### src/rtl/rx_descrambler_lane.sv
// Per-lane receive descrambler: Gen1/2 16-bit LFSR with COM/SKP handling and
// Gen3 23-bit LFSR with 128b/130b block tracking. Everything is registered once.
module rx_descrambler_lane #(
  parameter int          GEN1_PIPEWIDTH = 8,
  parameter int          GEN2_PIPEWIDTH = 16,
  parameter int          GEN3_PIPEWIDTH = 32,
  parameter logic [22:0] LANE_SEED      = 23'h1DBFBC
) (
  input  logic        clk,
  input  logic        reset,
  input  logic [2:0]  GEN,
  input  logic [31:0] pipeData,
  input  logic [3:0]  pipeDataK,
  input  logic        pipeDataValid,
  input  logic        pipeStartBlock,
  input  logic [1:0]  pipeSyncHeader,
  output logic [31:0] descramblerData,
  output logic [3:0]  descramblerDataK,
  output logic        descramblerDataValid,
  output logic [1:0]  descramblerSyncHeader
);

  localparam logic [15:0] SEED16 = 16'hFFFF;
  localparam logic [15:0] POLY16 = 16'h0039;
  localparam logic [22:0] POLY23 = 23'h210125;
  localparam logic [7:0]  COM    = 8'hBC;
  localparam logic [7:0]  SKP    = 8'h1C;
  localparam int          NB1    = GEN1_PIPEWIDTH / 8;
  localparam int          NB2    = GEN2_PIPEWIDTH / 8;
  localparam int          NB3    = GEN3_PIPEWIDTH / 8;

  typedef enum logic [1:0] {RATE_G1, RATE_G2, RATE_G3} rate_e;

  // Bit-serial LFSR helpers: key bits leave LSB first, one shift per bit.
  function automatic logic [15:0] adv16(input logic [15:0] s);
    logic [15:0] r;
    r = s;
    for (int i = 0; i < 8; i++) r = r[15] ? ({r[14:0], 1'b0} ^ POLY16) : {r[14:0], 1'b0};
    return r;
  endfunction

  function automatic logic [7:0] key16(input logic [15:0] s);
    logic [15:0] r;
    logic [7:0]  k;
    r = s;
    for (int i = 0; i < 8; i++) begin
      k[i] = r[15];
      r = r[15] ? ({r[14:0], 1'b0} ^ POLY16) : {r[14:0], 1'b0};
    end
    return k;
  endfunction

  function automatic logic [22:0] adv23(input logic [22:0] s);
    logic [22:0] r;
    r = s;
    for (int i = 0; i < 8; i++) r = r[22] ? ({r[21:0], 1'b0} ^ POLY23) : {r[21:0], 1'b0};
    return r;
  endfunction

  function automatic logic [7:0] key23(input logic [22:0] s);
    logic [22:0] r;
    logic [7:0]  k;
    r = s;
    for (int i = 0; i < 8; i++) begin
      k[i] = r[22];
      r = r[22] ? ({r[21:0], 1'b0} ^ POLY23) : {r[21:0], 1'b0};
    end
    return k;
  endfunction

  logic [15:0] lfsr16_q, lfsr16_d;
  logic [22:0] lfsr23_q, lfsr23_d;
  logic        blk_os_q, blk_os_d;
  rate_e       rate_q, rate_d;
  logic [31:0] data_q, data_d;
  logic [3:0]  k_q, k_d;
  logic        vld_q, vld_d;
  logic [1:0]  hdr_q, hdr_d;

  rate_e       rate;
  int          nbytes;
  logic [15:0] l16;
  logic [22:0] l23;
  logic        blk_os;
  logic [7:0]  b;

  always_comb begin
    case (GEN)
      3'd2:    rate = RATE_G2;
      3'd3:    rate = RATE_G3;
      default: rate = RATE_G1;
    endcase
    case (rate)
      RATE_G2: nbytes = NB2;
      RATE_G3: nbytes = NB3;
      default: nbytes = NB1;
    endcase

    // A rate change restarts both keystreams so this cycle sees the fresh seed.
    l16    = (rate != rate_q) ? SEED16 : lfsr16_q;
    l23    = (rate != rate_q) ? LANE_SEED : lfsr23_q;
    blk_os = blk_os_q;
    if (rate == RATE_G3 && pipeDataValid && pipeStartBlock) blk_os = (pipeSyncHeader != 2'b10);

    b      = 8'h00;
    data_d = '0;
    k_d    = '0;
    hdr_d  = 2'b00;
    vld_d  = pipeDataValid;
    if (pipeDataValid) begin
      for (int n = 0; n < 4; n++) begin
        if (n < nbytes) begin
          b = pipeData[8*n +: 8];
          if (rate == RATE_G3) begin
            if (blk_os) begin
              data_d[8*n +: 8] = b;
            end else begin
              data_d[8*n +: 8] = b ^ key23(l23);
              l23 = adv23(l23);
            end
          end else begin
            k_d[n] = pipeDataK[n];
            if (pipeDataK[n] && b == COM) begin
              data_d[8*n +: 8] = b;
              l16 = SEED16;
            end else if (pipeDataK[n] && b == SKP) begin
              data_d[8*n +: 8] = b;
            end else if (pipeDataK[n]) begin
              data_d[8*n +: 8] = b;
              l16 = adv16(l16);
            end else begin
              data_d[8*n +: 8] = b ^ key16(l16);
              l16 = adv16(l16);
            end
          end
        end
      end
      if (rate == RATE_G3) begin
        hdr_d = blk_os ? 2'b01 : 2'b10;
        // EIEOS: ordered-set block opening with 00 rewinds the keystream.
        if (pipeStartBlock && blk_os && pipeData[7:0] == 8'h00) l23 = LANE_SEED;
      end
    end

    lfsr16_d = l16;
    lfsr23_d = l23;
    blk_os_d = blk_os;
    rate_d   = rate;
  end

  always_ff @(posedge clk) begin
    if (reset) begin
      lfsr16_q <= SEED16;
      lfsr23_q <= LANE_SEED;
      blk_os_q <= 1'b1;
      rate_q   <= RATE_G1;
      data_q   <= '0;
      k_q      <= '0;
      vld_q    <= 1'b0;
      hdr_q    <= 2'b00;
    end else begin
      lfsr16_q <= lfsr16_d;
      lfsr23_q <= lfsr23_d;
      blk_os_q <= blk_os_d;
      rate_q   <= rate_d;
      data_q   <= data_d;
      k_q      <= k_d;
      vld_q    <= vld_d;
      hdr_q    <= hdr_d;
    end
  end

  assign descramblerData       = data_q;
  assign descramblerDataK      = k_q;
  assign descramblerDataValid  = vld_q;
  assign descramblerSyncHeader = hdr_q;

endmodule

### config.mk
export PLATFORM = ihp-sg13g2
export DESIGN_NAME = rx_descrambler_lane
export DESIGN_NICKNAME = d
export VERILOG_FILES = /design/src/rtl/rx_descrambler_lane.sv
export SDC_FILE = /design/constraint.sdc
export NUM_CORES = 1
export LEC_CHECK = 0
export ABC_AREA = 1
export BUFFER_PORTS_ARGS = -buffer_cell sg13g2_buf_2
export CELL_PAD_IN_SITES_DETAIL_PLACEMENT = 1
export CELL_PAD_IN_SITES_GLOBAL_PLACEMENT = 2
export CORE_MARGIN = 24
export CORE_UTILIZATION = 40
export CTS_CLUSTER_SIZE = 8
export DETAILED_ROUTE_END_ITERATION = 8
export GPL_ROUTABILITY_DRIVEN = 0
export MAX_ROUTING_LAYER = Metal4
export PLACE_DENSITY_LB_ADDON = 0.1
export SYNTH_ARGS = -nofsm -noshare
export SYNTH_HDL_FRONTEND = slang
export SYNTH_SLANG_ARGS = --single-unit
### constraint.sdc
create_clock -name clk -period 9.06 [get_ports clk]
set_input_delay 1.812 -clock clk [delete_from_list [all_inputs] [get_ports clk]]
set_output_delay 1.812 -clock clk [all_outputs]
set_load 0.02 [all_outputs]
==> results.md, run 1 <==
- Final worst-path cycle share: 66.4%
- Run status: finished with violations
- Synthesized area: 13800 sq um
- Wl on Metal2: 19700 um
- Layout fillers: 2546
- Unrepaired setup endpoints after global routing: false
- Nets@finish: 1408
- HP Class: flop to flop
- # Taps: 0
- Area of the multi-input gates: 8670 sq um
- Power Density: 65.7 nW/um^2
- DIE HEIGHT: 234 um
- Number of global-route vias before repair: 8988
- Setup Buffers After CTS: 0
- Hold buffer count at cts: 0
- Failing checks: max-fanout violations
- Synth unique cells: 33
- Synth Instances: 1180
- Die area: 54600 sq um
- Post-cts sizing count: 0
- Initial Util: 41.0%
- Total Routed Length: 45100 um
- CP required: 9.23 ns
- Setup TNS: 0 ns
- Num CTS Buffers: 17
- Inserted Diodes: 0
- I/O pin count: 84
- Peak VDD IR: 3.43 mV
- Largest fanout on the critical path: 8
- Startpoint Class: input port
- Worst stage delay on the critical path: 0.23 ns
- Core area: 33600 sq um
- Final setup viols: 0
- Slew @ Worst Pin: 0.676 ns
- Seq/Total Area, Yosys: 28.1%
- Slew Limit Fails: 0
- Die width: 234 um
- Setup slack, reg-to-reg: 4.70 ns
- Total number of clock tree sinks: 79
- HPWL after DPL: 37700 um
- Max Clock Freq: 0.166 GHz
- Starting DRC count in detailed routing: 515
- Metal4 WL post-DR: 1740 um
- DRT antenna net count: 0
- Total Power: 1.04 mW
- Flops & latches, synth: 79
- CP Class: input port to flop
- Share of cells above drive strength 1: 12.3%
- Vias: 8558
- Later-pin clock latency in the skew report: 0.30 ns
- Max-fanout violation count: 1
- Worst EP arrival: 6.18 ns
- DR vias/cell: 6.28
- Final Hold Viols: 0
- Syn Area/Cell: 11.7 sq um
- Worst Clk Skew: 0.00720 ns
- Clock-pin slew on the worst setup and hold paths: 0.03 ns
- GRT overflow: 0
- PortBufs: 81
- Slowest-stage cell, CP: nor2_2
- Wirelength per Cell: 33.1 um
- Main synth FF type: dfrbpq_1
- Site Rows: 48
- First-pass DRT Iterations: 4
- First-pass GRT wire length: 66400 um
- Clock Tree Buf Depth: 2
- Sequential Area: 3870 sq um
- # H-tree levels: 4
- Metal3 wire length: 23700 um
- CTS tree: built
- Yosys Warn Count: 1
- Final core area utilization: 47.0%
- Setup crit end kind: flop
- Total track usage: 15.2%
- Largest net degree at the start of global routing: 17
- Hold Path Depth: 2
- Initial antenna violation count: 0
- Max-cap violations: 0
- Reg2Reg Depth: 36
- DRC viols: 0
- Period minus WS final: 6.01 ns
- Slew margin rel.: 73.0%
- Layout area overhead: 14.6%
- Clk root buf: buf_8
- CP dominant cell by count: nand2_2
- Pleak: 1050 nW
## layout make-up
type	count	area share, %
sequential	79	24.5
clock inverter	1	0.0345
clock buffer	17	4.74
multi-input combinational	911	54.9
inverter	129	4.56
tie	81	3.72
timing repair buffer	144	7.55
## layer usage
metal   vias to the layer above  share of wire (%)  track usage, %
Metal1                     4225                  -               -
Metal2                     4148                 44            23.2
Metal3                      185                 53            20.5
Metal4                        0                3.9           0.311
Metal5                        -                  0               -
## kinds of logic (layout without fill, tap and decap cells)
| logic type | Yosys count | count (layout) | share of synthesized area, % |
|---|---|---|---|
| buf+inv | 188 | 291 | 8.93 |
| simple gates | 487 | 487 | 29.6 |
| compound gates | 313 | 313 | 21.6 |
| other cells | 2 | 81 | 0.105 |
| xor+xnor | 111 | 111 | 11.7 |
| flops | 79 | 79 | 28.1 |
## stage by stage
stage	hold WS, ns	worst slack, ns	area, sq um	std cells
floorplan	0.310	4.11	14400	1259
global placement	0.331	2.88	15000	1344
detailed placement	0.338	2.84	15000	1344
CTS	0.346	3.17	15800	1362
global route	0.392	2.65	15800	1362
finish	0.351	3.05	15800	1362
## worst paths after layout
path | from | to
worst max-delay path | GEN[2] | lfsr23_q[0]
worst min-delay path | lfsr23_q[6] | lfsr23_q[6]
worst max register to register | rate_q[1] | lfsr23_q[0]
worst min register to register | lfsr23_q[6] | lfsr23_q[6]
## worst max-delay path: cells and delay by family
kind / cells / cell delay (ns)
compound gates: 4 / 0.58
simple gates: 27 / 3.03
xor+xnor: 1 / 0.16
buf+inv: 6 / 0.60
## placed cells by master (no fill, tap or decap), types with 2 or more instances in the layout
master / count
nand2_1: 182
o21ai_1: 132
a21oi_1: 130
inv_1: 126
nand3_1: 98
nor2_1: 96
xnor2_1: 82
buf_2: 81
dfrbpq_1: 79
tiehi: 79
buf_1: 63
nand2_2: 53
a22oi_1: 31
xor2_1: 29
a21o_1: 16
buf_16: 16
nand2b_1: 15
nor2_2: 9
nand3b_1: 8
nor3_1: 7
nand4_1: 7
and2_1: 5
inv_4: 3
nor4_1: 3
a221oi_1: 3
tielo: 2
## synthesized netlist by cell type, drive strengths merged (7+ instances only)
| cell | number | area [sq um] |
|---|---|---|
| nand2 | 235 | 1900 |
| o21ai | 132 | 1200 |
| a21oi | 131 | 1190 |
| inv | 129 | 720 |
| nor2 | 105 | 795 |
| nand3 | 98 | 889 |
| xnor2 | 82 | 1190 |
| dfrbpq | 79 | 3870 |
| buf | 59 | 512 |
| a22oi | 31 | 336 |
| xor2 | 29 | 421 |
| a21o | 16 | 203 |
| nand2b | 16 | 151 |
| nand3b | 8 | 102 |
| nand4 | 7 | 76.2 |
| nor3 | 7 | 63.5 |
## report_power, final
group,internal [mW],switching (mW)
registers,0.468,0.00344
clock network,0.265,0.132
logic,0.0534,0.115
## registers in the layout, indices dropped and copies added (netlist names)
register	flops
blk_os_q	1
descramblerDataValid	1
descramblerDataK	2
rate_q	2
lfsr16_q	16
descramblerData	32
lfsr23_q	23
descramblerSyncHeader	2
Power figures use the tool's default switching activity.
==> inputs of run 2 (changes only) <==
Settings changed: ABC_AREA 1 to 0, CORE_UTILIZATION 40 to 35.
Clock period 9.06 ns to 5.3 ns, I/O delays scaled along.
==> results.md, run 2 <==
- DR vias/cell: 6.28
- Final Hold Viols: 0
- Number of global-route vias before repair: 7793
- Period minus WS final: 4.61 ns
- Metal3 wire length: 22100 um
- CP Class: input port to flop
- DRT antenna net count: 0
- Peak VDD IR: 2.54 mV
- PortBufs: 81
- First-pass DRT Iterations: 4
- Initial Util: 36.1%
- Max-cap violations: 0
- Largest net degree at the start of global routing: 17
- CP required: 5.47 ns
- Yosys Warn Count: 1
- Synth unique cells: 40
- Max Clock Freq: 0.217 GHz
- Pleak: 1330 nW
- Slew @ Worst Pin: 0.733 ns
- Total track usage: 12.7%
- Top cells by area, synth: dfrbpq_1, xnor2_1, xor2_1
- GRT overflow: 0
- Die width: 243 um
- CP dominant cell by count: xnor2_1
- Post-cts sizing count: 0
- Delay-heaviest family, CP: XOR/XNOR gates
- Setup Buffers After CTS: 0
- Wirelength per Cell: 36.3 um
- Worst Clk Skew: 0.0230 ns
- Run status: finished with violations
- DIE HEIGHT: 243 um
- Clock Tree Buf Depth: 2
- Syn Area/Cell: 13.8 sq um
- Crit path cell chain: buf_2 -> buf_1 -> inv_1 -> nor2_1 -> nand2_1 -> buf_1 -> buf_1 -> o21ai_1 -> o21ai_1 -> xnor2_1 -> xnor2_1 -> xnor2_1 -> xnor2_1 -> xnor2_1 -> o21ai_1 -> xnor2_1 -> xnor2_1 -> mux2_1 -> o21ai_1
- Top post-synthesis cells by count: xnor2_1, nor2_1, dfrbpq_1
- Most frequent cells in the layout: xnor2_1, nor2_1, buf_2
- Worst stage delay on the critical path: 0.38 ns
- Final worst setup slack: 0.695 ns
- Most common cell after layout, fill and taps aside: xnor2_1
- Power Density: 119 nW/um^2
- Inserted Diodes: 0
- Flops & latches, synth: 79
- HPWL after DPL: 34400 um
- Nets@finish: 1176
- Yosys top cell area share: 29.1%
- Max-fanout violation count: 1
- Slowest-stage cell, CP: xnor2_1
- Total number of clock tree sinks: 79
- Startpoint Class: input port
- Main synth FF type: dfrbpq_1
- Share of cells above drive strength 1: 9.91%
- DRC viols: 0
- First-pass GRT wire length: 59800 um
- Slew Limit Fails: 0
- Global routing's busiest layer: Metal2
- Top-count cell post-synth: xnor2_1
- Setup TNS: 0 ns
- Final setup viols: 0
- # H-tree levels: 4
- Die area: 59100 sq um
- Hold buffer count at cts: 0
- Clk root buf: buf_8
- Synth Instances: 963
- Unrepaired setup endpoints after global routing: false
- Setup crit end kind: flop
- Core area: 36800 sq um
- Failing checks: max-fanout violations
- Max reg flops: 32
- Layout fillers: 2717
- Synthesized area: 13300 sq um
- Layout area overhead: 13.3%
- Sequential Area: 3870 sq um
- CTS tree: built
- Metal4 Track Usage GR: 0%
- Site Rows: 50
- HP Class: flop to flop
- Crit path buf inv count: 5
- Area leader, netlist: dfrbpq_1
- GR Layer Usage Metal2: 19.3%
- Area of the multi-input gates: 8440 sq um
- Worst EP arrival: 4.78 ns
- Initial antenna violation count: 0
- I/O pin count: 84
- Later-pin clock latency in the skew report: 0.31 ns
- Seq/Total Area, Yosys: 29.1%
- GRT Metal3 Usage: 17.6%
- Pre-CTS worst setup slack: 0.511 ns
- Starting DRC count in detailed routing: 343
- Vias: 7099
- Metal4 WL post-DR: 937 um
- Final worst-path cycle share: 86.9%
- Total Routed Length: 41000 um
- Final core area utilization: 40.9%
- Wl on Metal2: 18000 um
- Slew margin rel.: 70.7%
- # Taps: 0
- Largest fanout on the critical path: 8
- Clock-pin slew on the worst setup and hold paths: 0.03 ns
- Num CTS Buffers: 17
run 2: routing by layer:
metal	up-vias	share of wire, %
Metal2	3389	44
Metal3	152	54
Metal5	-	0
Metal1	3558	-
Metal4	0	2.3
run 2: final cells by class:
type / instances / share of cell area, %
inverter: 38 / 1.37
tie: 81 / 3.90
clock buffer: 17 / 4.97
multi-input combinational: 766 / 55.9
sequential: 79 / 25.7
clock inverter: 1 / 0.0361
timing repair buffer: 148 / 8.11
run 2: through the flow:
| stage | cell area (sq um) | total power, mW | hold WS, ns | std cells |
|---|---|---|---|---|
| after detailed placement | 14300 | 1.13 | 0.324 | 1112 |
| after CTS | 15100 | 1.81 | 0.332 | 1130 |
| after global placement | 14300 | 1.13 | 0.319 | 1112 |
| after global routing | 15100 | 1.88 | 0.358 | 1130 |
| final | 15100 | 1.80 | 0.320 | 1130 |
| after floorplan | 13900 | 1.03 | 0.281 | 1042 |
run 2: logic make-up (layout without fill, tap and decap cells):
logic type | count (synthesis) | after routing | share of synthesized area, %
simple gates | 315 | 315 | 20.5
compound gates | 216 | 216 | 16.6
xor+xnor | 211 | 211 | 23.0
buf+inv | 116 | 204 | 7.46
flops | 79 | 79 | 29.1
mux | 24 | 24 | 3.30
other cells | 2 | 81 | 0.109
run 2: worst min-delay path, stage by stage (launching register included):
cell and delay [ns]:
dfrbpq_1 0.19, nand2_1 0.04, a21oi_1 0.05
run 2: report_power, final:
| part | total [mW] | internal [mW] | switching (mW) |
|---|---|---|---|
| Clock | 0.675 | 0.453 | 0.221 |
| Sequential | 0.814 | 0.801 | 0.0129 |
| Combinational | 0.310 | 0.123 | 0.187 |
| Total | 1.80 | 1.38 | 0.421 |
run 2: worst paths after layout:
| path | startpoint | endpoint | slack [ns] | cells past startpoint |
|---|---|---|---|---|
| setup reg to reg | lfsr23_q[22] | descramblerData[31] | 1.01 | 15 |
| setup / recovery | GEN[0] | descramblerData[31] | 0.69 | 19 |
| hold / removal | lfsr23_q[1] | lfsr23_q[1] | 0.32 | 2 |
| hold reg to reg | lfsr23_q[1] | lfsr23_q[1] | 0.32 | 2 |
